==> config.mk <==
export PLATFORM = ihp-sg13g2
export DESIGN_NAME = trainer_dip_debounce
export DESIGN_NICKNAME = d
export VERILOG_FILES = /design/src/rtl/trainer_dip_debounce_pkg.sv /design/src/rtl/dip_debounce_bit.sv /design/src/rtl/trainer_dip_debounce.sv
export SDC_FILE = /design/constraint.sdc
export NUM_CORES = 1
export LEC_CHECK = 0
export BUFFER_PORTS_ARGS = -buffer_cell sg13g2_buf_2
export CAP_MARGIN = 20
export CORE_UTILIZATION = 55
export CTS_CLUSTER_DIAMETER = 150
export CTS_CLUSTER_SIZE = 4
export DETAILED_ROUTE_END_ITERATION = 8
export PLACE_DENSITY_LB_ADDON = 0.2
export REMOVE_ABC_BUFFERS = 1
export SLEW_MARGIN = 20
export SYNTH_ARGS = -nofsm -noshare
export SYNTH_HDL_FRONTEND = slang
export SYNTH_HIERARCHICAL = 1
export SYNTH_SLANG_ARGS = --single-unit
==> constraint.sdc <==
create_clock -name clk -period 1.1 [get_ports clk]
set_clock_uncertainty 0.05 [all_clocks]
set_input_delay 0.22 -clock clk [delete_from_list [all_inputs] [get_ports clk]]
set_output_delay 0.22 -clock clk [all_outputs]
set_load 0.005 [all_outputs]
==> src/rtl/trainer_dip_debounce_pkg.sv <==
// Shared defaults for the trainer DIP switch conditioning block.
package trainer_dip_debounce_pkg;

    localparam int DIP_WIDTH         = 8;
    localparam int DIP_CNT_BITS      = 16;
    localparam int CLK_HZ            = 50_000_000;
    localparam int DIP_STABLE_CYCLES = 50_000;

    // Each bit either agrees with its stable value or is counting a mismatch.
    typedef enum logic {
        DIP_IDLE     = 1'b0,
        DIP_COUNTING = 1'b1
    } dip_bit_state_e;

    function automatic int ms_to_cycles(input int ms);
        return (CLK_HZ / 1000) * ms;
    endfunction

endpackage

==> src/rtl/dip_debounce_bit.sv <==
// One switch bit: two-flop synchroniser, stability counter, stable flop and edge pulses.
module dip_debounce_bit
    import trainer_dip_debounce_pkg::*;
#(
    parameter int STABLE_CYCLES = DIP_STABLE_CYCLES,
    parameter int CNT_BITS      = DIP_CNT_BITS
) (
    input  logic clk,
    input  logic rst,
    input  logic raw,
    output logic stable,
    output logic rise,
    output logic fall,
    output logic upd
);

    localparam logic [CNT_BITS-1:0] LAST = CNT_BITS'(STABLE_CYCLES - 1);

    logic                s1;
    logic                s2;
    logic [CNT_BITS-1:0] cnt;
    dip_bit_state_e      state;

    assign state = (s2 == stable) ? DIP_IDLE : DIP_COUNTING;
    // Acceptance happens on the edge where the mismatch run reaches its full length.
    assign upd   = (state == DIP_COUNTING) && (cnt == LAST);

    always_ff @(posedge clk) begin
        if (rst) begin
            s1     <= 1'b0;
            s2     <= 1'b0;
            cnt    <= '0;
            stable <= 1'b0;
            rise   <= 1'b0;
            fall   <= 1'b0;
        end else begin
            s1   <= raw;
            s2   <= s1;
            rise <= 1'b0;
            fall <= 1'b0;
            case (state)
                DIP_IDLE: cnt <= '0;
                DIP_COUNTING: begin
                    if (upd) begin
                        stable <= s2;
                        cnt    <= '0;
                        rise   <= s2;
                        fall   <= ~s2;
                    end else begin
                        cnt <= cnt + 1'b1;
                    end
                end
                default: cnt <= '0;
            endcase
        end
    end

endmodule

==> src/rtl/trainer_dip_debounce.sv <==
// Debounced trainer DIP switch bank with per-bit edge pulses and aggregate change flag.
// Define DIP_CHANGE_STICKY_EN to make dip_changed hold until dip_ack.
module trainer_dip_debounce
    import trainer_dip_debounce_pkg::*;
#(
    parameter int WIDTH         = DIP_WIDTH,
    parameter int STABLE_CYCLES = DIP_STABLE_CYCLES,
    parameter int CNT_BITS      = DIP_CNT_BITS
) (
    input  logic             clk,
    input  logic             rst,
    input  logic [WIDTH-1:0] trainer_dip,
    output logic [WIDTH-1:0] dip_stable,
    output logic [WIDTH-1:0] dip_rise,
    output logic [WIDTH-1:0] dip_fall,
    output logic             dip_changed,
    input  logic             dip_ack
);

    logic [WIDTH-1:0] upd;

    for (genvar i = 0; i < WIDTH; i++) begin : g_bit
        dip_debounce_bit #(
            .STABLE_CYCLES(STABLE_CYCLES),
            .CNT_BITS     (CNT_BITS)
        ) u_bit (
            .clk   (clk),
            .rst   (rst),
            .raw   (trainer_dip[i]),
            .stable(dip_stable[i]),
            .rise  (dip_rise[i]),
            .fall  (dip_fall[i]),
            .upd   (upd[i])
        );
    end

    // Driven from the same update strobe as the pulses so it lines up with them.
`ifdef DIP_CHANGE_STICKY_EN
    always_ff @(posedge clk) begin
        if (rst)          dip_changed <= 1'b0;
        else if (|upd)    dip_changed <= 1'b1;
        else if (dip_ack) dip_changed <= 1'b0;
    end
`else
    logic unused_ack;
    assign unused_ack = dip_ack;

    always_ff @(posedge clk) begin
        if (rst) dip_changed <= 1'b0;
        else     dip_changed <= |upd;
    end
`endif

endmodule

Word-level counts from Yosys, hierarchy flattened. Index checks and enable logic that the tools add are counted.

$add $sub $neg: 8. Multiply operators: 0. Divide/modulo/power cells: 0. Order comparisons: 0. Equality and inequality tests: 16. Shift-type cells: 0. Muxes and demuxes: 24. Bitwise logic cells: 24. Reductions and logical operators: 25.

Operators by type and width (number): case mux 16 bit (2 select lines) (8); adder 16 x 1 -> 16 bit (second input constant) (8); equality test 16 bit (second input constant) (8); two-way mux 16 bit (8); NOT 1 bit (24); OR reduction 3 bit (8); AND reduction 2 bit (8); equality test 1 bit (8); logical AND 1 bit (8); two-way mux 1 bit (8); OR reduction 8 bit (1).

Bits in registers: 169. Bits in latches: 0. Bits in writable memories: 0. Bits in read-only memories: 0. Output and inout port bits: 25. Memories kept: 0.

Logic depth before layout (Yosys ltp). Gate-level depths: netlist of run 1.

Word-level depth: 5. Mapped depth: 6.

Hierarchy. Netlist of run 1, hierarchy kept.

Modules (own cells, without submodules): dip_debounce_bit (g_bit[0].u_bit ...) (instances 7, cells each 102, area each 1856.1 um^2); dip_debounce_bit (g_bit[7].u_bit) (instances 1, cells each 101, area each 1852.5 um^2); trainer_dip_debounce (instances 1, cells each 5, area each 108.9 um^2).

Worst setup path after synthesis of run 1. No wires, ideal clock.

Kind: register to register. From: register g_bit[0].u_bit.cnt[0]. To: register g_bit[0].u_bit.cnt[14]. Setup time: 0.119 ns. Arrival: 1.020 ns. Path slack: -0.089 ns. Stages on the path, launching flop included: 7. Clock period less this slack: 1.189 ns. Cell sequence: dfrbpq_1 -> and4_1 -> buf_8 -> nand3_1 -> o21ai_1 -> buf_4 -> nor2_1.

Cells in the longest elaborated chain, start to end: 4.

Ends and longest elaborated chain: start: declaration (RTL line dip_debounce_bit.sv:21) `logic [CNT_BITS-1:0] cnt;`; start signal: assignment (RTL line dip_debounce_bit.sv:50) `cnt <= cnt + 1'b1;`; branches (longest 2 deep; another with adder 16 x 1 -> 16 bit); two-way mux 16 bit * (RTL line dip_debounce_bit.sv:44) `if (upd) begin`; case mux 16 bit (2 select lines) * (RTL line dip_debounce_bit.sv:41) `case (state)`.

Mark *: on every way between the ends. A chain may end at the register's enable or synchronous reset.

Worst setup path in the final report of run 1.
From: register g_bit[3].u_bit.cnt[3]. To: register g_bit[3].u_bit.cnt[5].

Cells in the longest elaborated chain, start to end: 4.

Ends and longest elaborated chain (RTL line): start: declaration (dip_debounce_bit.sv:21); start signal: assignment (dip_debounce_bit.sv:50); branches (longest 2 deep; another with adder 16 x 1 -> 16 bit); two-way mux 16 bit * (dip_debounce_bit.sv:44); case mux 16 bit (2 select lines) * (dip_debounce_bit.sv:41).

Marked as above.

==> metrics.txt, run 1 <==
grt ovf=0; Worst-Skew Late Latency=~0.37 ns; die width=200 um; sequential cell area fraction in the yosys report=55.4%; root buf cell=buf_8; Max Freq=856 MHz; Setup violations, final=44; dominant cells by area after synthesis=dfrbpq_1, nor2_1, xor2_1; reg-to-reg slack, setup=-0.07 ns; share of post-route cells with drive strength above 1=between 10% and 20%; Max Cap Violations=0; Core ar.=between 20000 and 30000 um^2; min-delay src=rst; GP Congestion=0.459; dpl cell area=between 15000 and 20000 um^2; IO Count=36; worst r2r src=g_bit[3].u_bit/cnt[3]; PD cells=about 750 nW/um^2; first-pass GRT wire length=around 39000 um; Iter 0 DRT Violations=~320; tap cell count=0; GRT Total Usage=slightly above 8%; # DRC=0; period utilization=106%; setup TNS=-1.18 ns; Worst Slack Setup Final=-0.0681 ns; Post-Synthesis Cells=between 800 and 900; RSZ-0062 raised after global routing=yes; TritonCTS sink count=about 170; total CTS buffers=between 40 and 50; outcome=finished, violations left; TritonCTS clock tree=built; area delta synth->final=33.0%; Post-Route Utilization=74.5%; YS warnings=11; antenna violations before repair=0; crit path time final=1.17 ns; Slew @ Worst Pin=approximately 0.24 ns; Crit Path Category=reg2reg; leakage=between 500 and 600 nW; dpl cells=around 1200; CP endpoint kind=flip-flop; nets=1266; hpwl dp=~17000 um; Req. time, crit path=approximately 1.3 ns; DR WL/cell=between 15 and 20 um; largest area contributor in the netlist=dfrbpq_1; synthesized area=15000 um^2; number of port buffers=34; Starting Density=a little under three fifths; Post-Route WL=24300 um; CP startpoint kind=flip-flop; Main synth FF type=dfrbpq_1; number of global-route vias before repair=roughly 6700; clock-pin transition on the worst setup and hold timing paths=~0.020 ns; drt via density=5.31; Max-Slew Margin vs Limit=approximately nine tenths; Finished Cell Area=19900 um^2; Hold Path Class=in2reg; final hold vios=0; DRT Pass-1 Iters=5; number of diodes=0; Synth top cells by count=dfrbpq_1, nor2_1, xor2_1; DIE HEIGHT=200 um; # rows=43; syn avg cell area=18.2 um^2; DR vias=6702; final non-filler cell total=approximately 1300; most frequent cell after synthesis=dfrbpq_1; r2r endpoint=g_bit[3].u_bit/cnt[5]; worst hold margin=0.0244 ns; max-fanout violation count=1; data arrival time of the worst path=between 1 and 1.5 ns; CTS max path bufs=3; Hold EP=g_bit[3].u_bit/s2; largest net degree at the start of global routing=17; failing checks=max-fanout violations, negative setup slack; # H-tree levels=5; hold path cells=2; VDD IR-drop max=between 0.01 and 0.015 V; Pins Over Slew Limit=0; R2R depth=5; top cell type's share of synthesized area=55.4%; Seq cells post-synth=between 150 and 200; post-route ant nets=0; total power=between 10 and 15 mW; largest fanout on the critical path=7; Die Area=about 40000 um^2; Synth cell types=26; Setup WS pre-CTS=-0.0761 ns
[where the power goes]
part / switching [mW] / internal [mW]
sequential: 0.0124 / 8.37
combinational: 0.147 / 0.0765
clock: 1.97 / 4.33
total: 2.13 / 12.8
[sequential cells by signal, indices dropped and copies added, names as in the netlist]
name and cells:
g_bit.u_bit/rise 8, dip_changed 1, g_bit.u_bit/s1 8, g_bit.u_bit/s2 8, g_bit.u_bit/cnt 128, g_bit.u_bit/stable 8
g_bit.u_bit/fall 8
[cells by family (layout without fill, tap and decap cells)]
logic type	after synthesis	count (layout)	synth area share [%]
buffers and inverters	29	311	2.48
and+or+nand+nor	453	453	27.6
other	9	169	0.437
AOI/OAI and AO/OA	39	39	2.37
xor gates and xnor gates	121	121	11.7
DFF	169	169	55.4
[placed cells by master (no fill, tap or decap), drive strengths merged]
cell type / count
tiehi: 169
a21oi: 16
nor4: 27
nor3: 20
o21ai: 23
and4: 14
nand2: 25
nand2b: 1
or4: 2
nor2: 175
buf: 281
nand4: 60
dfrbpq: 169
or2: 11
inv: 21
or3: 15
nor2b: 23
dlygate4sd3: 9
nand3: 52
and2: 21
and3: 7
xor2: 65
xnor2: 56
[per-layer routing]
metal	track usage, %	vias to the layer above	routed length (um)
Metal1	-	3674	-
Metal2	21.7	2874	14300
Metal3	11.5	152	9220
Metal4	0.122	2	763
Metal5	0	-	17
[worst max-delay path, stage by stage, from the launching register on]
cell and delay, ns:
dfrbpq_1 0.20, and4_2 0.22, nand3_1 0.16, o21ai_1 0.19, buf_4 0.18, nor2_2 0.04
[how the worst max path moves through the flow]
stage / start / endpoint / slack (ns)
finish: g_bit[3].u_bit/cnt[3] / g_bit[3].u_bit/cnt[5] / -0.07
global route: g_bit[3].u_bit/cnt[1] / g_bit[3].u_bit/cnt[13] / -0.17
CTS: g_bit[6].u_bit/cnt[9] / dip_changed / -0.01
detailed placement: g_bit[7].u_bit/cnt[2] / g_bit[7].u_bit/cnt[9] / -0.08
global placement: g_bit[1].u_bit/cnt[3] / g_bit[1].u_bit/cnt[10] / -0.05
floorplan: g_bit[7].u_bit/cnt[0] / g_bit[7].u_bit/cnt[4] / -0.66
[final cells by class]
class	instances	area [um^2]
clock buffers	49	1500
multi-input cells	613	6620
tie cells	169	1230
repair buffers	241	2090
inverters	12	65.3
fillers	1166	6800
clock inverters	9	49.0
flip-flops and latches	169	8330
[repair_timing]
item	4_1_cts	5_1_grt
setup buffers	15	32
hold buffers	9	0
endpoints found under the hold margin	8	0
endpoints found under the setup margin	68	120
pin swaps	25	110
gates resized for setup	27	129
(Power assumes the default switching activity.)
==> run 2, diff against run 1 <==
--- a/config.mk
+++ b/config.mk
@@ -12,7 +12,9 @@
 export CTS_CLUSTER_SIZE = 4
 export DETAILED_ROUTE_END_ITERATION = 8
 export PLACE_DENSITY_LB_ADDON = 0.2
+export RECOVER_POWER = 100
 export REMOVE_ABC_BUFFERS = 1
+export SKIP_LAST_GASP = 1
 export SLEW_MARGIN = 20
 export SYNTH_ARGS = -nofsm -noshare
 export SYNTH_HDL_FRONTEND = slang
==> run 2 against run 1 <==
The flow still finishes with violations (max-fanout violations, negative setup slack). Core utilization fell by 0.29 points. Clock power barely moved. Global-route usage did not move. Hold slack improved by 0.073 ns. Power barely moved. Non-clock buffer count did not move. Sequential share of layout area rose by 0.15 points. Register-to-register slack got worse by 0.02 ns.
==> metrics.txt, run 2 (synthesis results as in run 1) <==
largest net degree at the start of global routing=17; hpwl dp=between 15000 and 20000 um; Starting Density=a little under three fifths; number of global-route vias before repair=about 6700; PD cells=approximately 750 nW/um^2; first-pass GRT wire length=between 30000 and 40000 um; outcome=finished, violations left; Metal3 WL=roughly 9200 um; data arrival time of the worst path=about 1.4 ns; DIE HEIGHT=roughly 200 um; grt ovf=0; final hold vios=0; die width=between 150 and 200 um; max-fanout violation count=1; Metal4 Wirelength=approximately 740 um; # H-tree levels=5; clock-pin transition on the worst setup and hold timing paths=about 0.02 ns; most common cell after layout, fill and taps aside=buf_1; R2R depth=5; IO Count=36; worst hold margin=0.0971 ns; Post-Route WL=approximately 24000 um; crit path time final=~1.2 ns; antenna violations before repair=0; RSZ-0062 raised after global routing=yes; Core ar.=between 20000 and 30000 um^2; dpl cell area=~17000 um^2; # DRC=0; GP Congestion=0.459; most frequent cells in the layout=buf_1, tiehi, dfrbpq_1; leakage=around 540 nW; Max Freq=roughly 840 MHz; area delta synth->final=32.5%; DR vias=roughly 6700; DR WL/cell=19.2 um; root buf cell=buf_8; CTS max path bufs=3; share of post-route cells with drive strength above 1=around 17%; max reg flops=128; Setup violations, final=47; VDD IR-drop max=~0.013 V; Finished Cell Area=around 20000 um^2; hold path cells=2; wl on Metal2=about 14000 um; total CTS buffers=49; GRT Total Usage=between 8 and 9%; end point of the critical path=g_bit[3].u_bit/cnt[5]; TritonCTS sink count=169; Crit Path Category=reg2reg; reg-to-reg slack, setup=-0.09 ns; Max Cap Violations=0; number of port buffers=34; TritonCTS clock tree=built; CP startpoint kind=flip-flop; drt via density=5.29; Top reg by flops=g_bit.u_bit/cnt; Pins Over Slew Limit=0; largest fanout on the critical path=7; CP endpoint kind=flip-flop; Setup crit start=g_bit[3].u_bit/cnt[3]; post-route ant nets=0; number of diodes=0; DRT Pass-1 Iters=5; Req. time, crit path=1.30 ns; Worst Slack Setup Final=-0.0857 ns; Worst-Skew Late Latency=roughly 0.37 ns; Die Area=40000 um^2; # rows=43; failing checks=max-fanout violations, negative setup slack; Slew @ Worst Pin=about 0.24 ns; Hold Path Class=in2reg; worst r2r src=g_bit[3].u_bit/cnt[3]; Max-Slew Margin vs Limit=90.2%; nets=between 1000 and 1500; tap cell count=0; period utilization=108%; Iter 0 DRT Violations=352; r2r endpoint=g_bit[3].u_bit/cnt[5]
-- run 2: cell type report --
type | count | area (um^2)
Clock inverter | 9 | 49.0
Clock buffer | 49 | 1500
Inverter | 12 | 65.3
Fill cell | 1178 | 6870
Timing Repair Buffer | 241 | 2030
Tie cell | 169 | 1230
Multi-Input combinational cell | 613 | 6610
Sequential cell | 169 | 8330
-- run 2: how the worst min path moves through the flow --
stage | from | slack (ns) | end
floorplan | g_bit[0].u_bit/s1 | 0.19 | g_bit[0].u_bit/s2
finish | rst | 0.1 | g_bit[3].u_bit/s2
CTS | rst | 0.007 | g_bit[3].u_bit/s2
global placement | g_bit[5].u_bit/s1 | 0.20 | g_bit[5].u_bit/s2
global route | rst | 0.09 | g_bit[3].u_bit/s2
detailed placement | g_bit[4].u_bit/s1 | 0.20 | g_bit[4].u_bit/s2
-- run 2: worst max-delay path: stages (launching register included) --
cell and delay (ns):
dfrbpq_1 0.20, and4_1 0.22, nand3_1 0.18, o21ai_1 0.19, buf_4 0.18, nor2_2 0.04
-- run 2: metrics by stage --
stage	power, mW	TNS, ns	utilization [%]	std cells	setup WS [ns]
after floorplan	8.55	-30.24	-	963	-0.662
after global placement	8.61	-0.491	64.9	1154	-0.0481
after detailed placement	8.62	-1.47	64.9	1154	-0.0761
after CTS	14.9	-0.0353	72.0	1236	-0.00957
after global routing	15.3	-9.16	74.2	1262	-0.194
final	14.9	-1.48	74.2	1262	-0.0857
-- run 2: timing repair --
action	4_1_cts	5_1_grt
hold buffers	9	0
resized for setup	27	128
setup buffers	15	32
endpoints found under the hold margin	8	0
pin swaps	25	106
setup endpoints to repair	68	120
-- run 2: per-layer routing --
layer	global-route usage (%)	vias to the layer above	share of wire [%]
Metal5	0	-	0.070
Metal4	0.122	2	3.0
Metal3	11.5	138	38
Metal2	21.7	2866	59
Metal1	-	3676	-
-- run 2: power by group --
group	internal [mW]	total [mW]	switching, mW
clock network	4.33	6.30	1.97
registers	8.37	8.38	0.0125
logic	0.0745	0.221	0.146
==> run 3, diff against run 2 <==
==> constraint.sdc (replaced) <==
create_clock -name clk -period 1.1 [get_ports clk]
set_clock_uncertainty 0.05 [all_clocks]
set_input_delay 0.055 -clock clk [delete_from_list [all_inputs] [get_ports clk]]
set_output_delay 0.055 -clock clk [all_outputs]
set_load 0.005 [all_outputs]
==> run 3 against run 2 <==
Power is 0.15% higher. Worst setup slack better by 0.026 ns. The flow still finishes with violations (max-fanout violations, negative setup slack). Count of clock-buffer cells in the layout stayed put. Largest cell class unchanged. Hold slack better by 0.067 ns. Final cell count is 1.0% higher. Non-clock buffer count is 13 higher. Final area is 1.4% higher. Combinational power hardly changed. Sequential share of layout area is 0.62 points lower. Global-route usage is 0.076 points lower.
==> metrics.txt, run 3 (synthesis results as in run 1) <==
outcome=finished, violations left; failing checks=max-fanout violations, negative setup slack; die width=around 200 um; Metal3 WL=between 9000 and 10000 um; Top reg by flops=g_bit.u_bit/cnt; antenna violations before repair=0; crit path time final=about 1.2 ns; r2r endpoint=g_bit[5].u_bit/cnt[15]; CP endpoint kind=flip-flop; Worst Slack Setup Final=-0.0593 ns; total CTS buffers=49; max-fanout violation count=1; IO Count=36; root buf cell=buf_8; Multi-input gate area=~6700 um^2; Max Freq=around 860 MHz; Hold EP=g_bit[6].u_bit/s1; drt via density=between 5 and 6; Core ar.=between 20000 and 30000 um^2; most common cell after layout, fill and taps aside=buf_1; FILL cells=between 1000 and 1500; Iter 0 DRT Violations=451; hold path cells=3; Hold Path Class=in2reg; number of global-route vias before repair=roughly 6700; RSZ-0062 raised after global routing=yes; VDD IR-drop max=0.0147 V; grt ovf=0; Starting Density=approximately 56%; leakage=~540 nW; Req. time, crit path=between 1 and 1.5 ns; largest fanout on the critical path=7; Max Cap Violations=0; final non-filler cell total=between 1000 and 1500; number of diodes=0; DR vias=slightly below 7000; post-route ant nets=0; # DRC=0; Metal4 Wirelength=between 700 and 800 um; Post-Route WL=around 24000 um; R2R depth=5; CP startpoint kind=flip-flop; GRT Total Usage=roughly 8%; dpl cells=1162; worst hold margin=roughly 0.16 ns; most frequent cells in the layout=buf_1, tiehi, dfrbpq_1; reg-to-reg slack, setup=-0.06 ns; DIE HEIGHT=approximately 200 um; Pins Over Slew Limit=0; nets=1279; period utilization=105%; area delta synth->final=34.3%; Crit Path Category=reg2reg; total power=roughly 15 mW; number of port buffers=34; # rows=43; largest net degree at the start of global routing=17; worst r2r src=g_bit[5].u_bit/cnt[1]; TritonCTS clock tree=built; CTS max path bufs=3; DRT Pass-1 Iters=5; tap cell count=0; share of post-route cells with drive strength above 1=18.4%; Die Area=40000 um^2; final hold vios=0; DR WL/cell=18.8 um; first-pass GRT wire length=roughly 38000 um; TritonCTS sink count=around 170; PD cells=743 nW/um^2; max reg flops=128; clock-pin transition on the worst setup and hold timing paths=about 0.030 ns; data arrival time of the worst path=between 1 and 1.5 ns; min-delay src=trainer_dip[6]; Worst-Skew Late Latency=0.38 ns; wl on Metal2=14200 um; Max-Slew Margin vs Limit=a little under 90%; # H-tree levels=5; hpwl dp=approximately 16000 um; GP Congestion=0.463; Setup violations, final=21; Slew @ Worst Pin=roughly 0.27 ns; sequential standard cell area=around 8300 um^2
-- run 3: cell count changes in the layout (fill, tap and decap cells not counted), sizes merged --
| cell | change |
|---|---|
| dlygate4sd3 | +3 |
| buf | +10 |
-- run 3: power by group --
group	internal, mW	switching, mW
logic	0.0768	0.144
clock network	4.34	1.99
registers	8.37	0.0125
total	12.8	2.14
-- run 3: layer usage --
| metal | GRT usage, % | part of all wire (%) | vias to the layer above |
|---|---|---|---|
| Metal5 | 0 | 0.042 | - |
| Metal2 | 21.6 | 59 | 2900 |
| Metal4 | 0.0333 | 3.1 | 2 |
| Metal3 | 11.3 | 38 | 152 |
| Metal1 | - | - | 3708 |
-- run 3: what timing repair did --
item                                    in CTS  in global routing
hold buffers                                12                  0
endpoints found under the setup margin      58                122
setup buffers                               10                 35
hold endpoints to repair                    10                  0
pin swaps                                   15                103
gates resized for setup                     13                151
-- run 3: worst max-delay path: stages (launching register included) --
cell      delay (ns)
dfrbpq_2        0.20
and4_2          0.23
nand3_1         0.16
o21ai_1         0.18
buf_4           0.18
a21oi_1         0.04
-- run 3: layout make-up --
type,instances,share of cell area [%]
inverters,12,0.325
flip-flops and latches,169,41.4
tie cells,169,6.11
multi-input cells,613,33.4
repair buffers,254,11.0
clock inverters,9,0.244
clock buffers,49,7.49
-- run 3: worst max-delay path by stage --
stage | from | to | slack (ns) | depth (start not counted)
floorplan | g_bit[7].u_bit/cnt[0] | g_bit[7].u_bit/cnt[4] | -0.66 | 4
CTS | g_bit[6].u_bit/cnt[1] | g_bit[6].u_bit/cnt[11] | -0.0005 | 5
global placement | g_bit[6].u_bit/cnt[1] | g_bit[6].u_bit/cnt[11] | -0.01 | 5
finish | g_bit[5].u_bit/cnt[1] | g_bit[5].u_bit/cnt[15] | -0.06 | 5
detailed placement | g_bit[6].u_bit/cnt[1] | g_bit[6].u_bit/cnt[11] | -0.04 | 5
global route | g_bit[5].u_bit/cnt[1] | g_bit[5].u_bit/cnt[15] | -0.12 | 5
-- run 3: metrics by stage --
stage | setup TNS (ns) | worst slack, ns | utilization (%) | cell area [um^2]
after floorplan | -30.24 | -0.662 | - | 15800
after global placement | -0.0530 | -0.0103 | 65.0 | 17300
after detailed placement | -0.554 | -0.0431 | 65.0 | 17300
after CTS | -0.000532 | -0.000532 | 72.0 | 19200
after global routing | -6.03 | -0.120 | 75.3 | 20100
final | -0.675 | -0.0593 | 75.3 | 20100
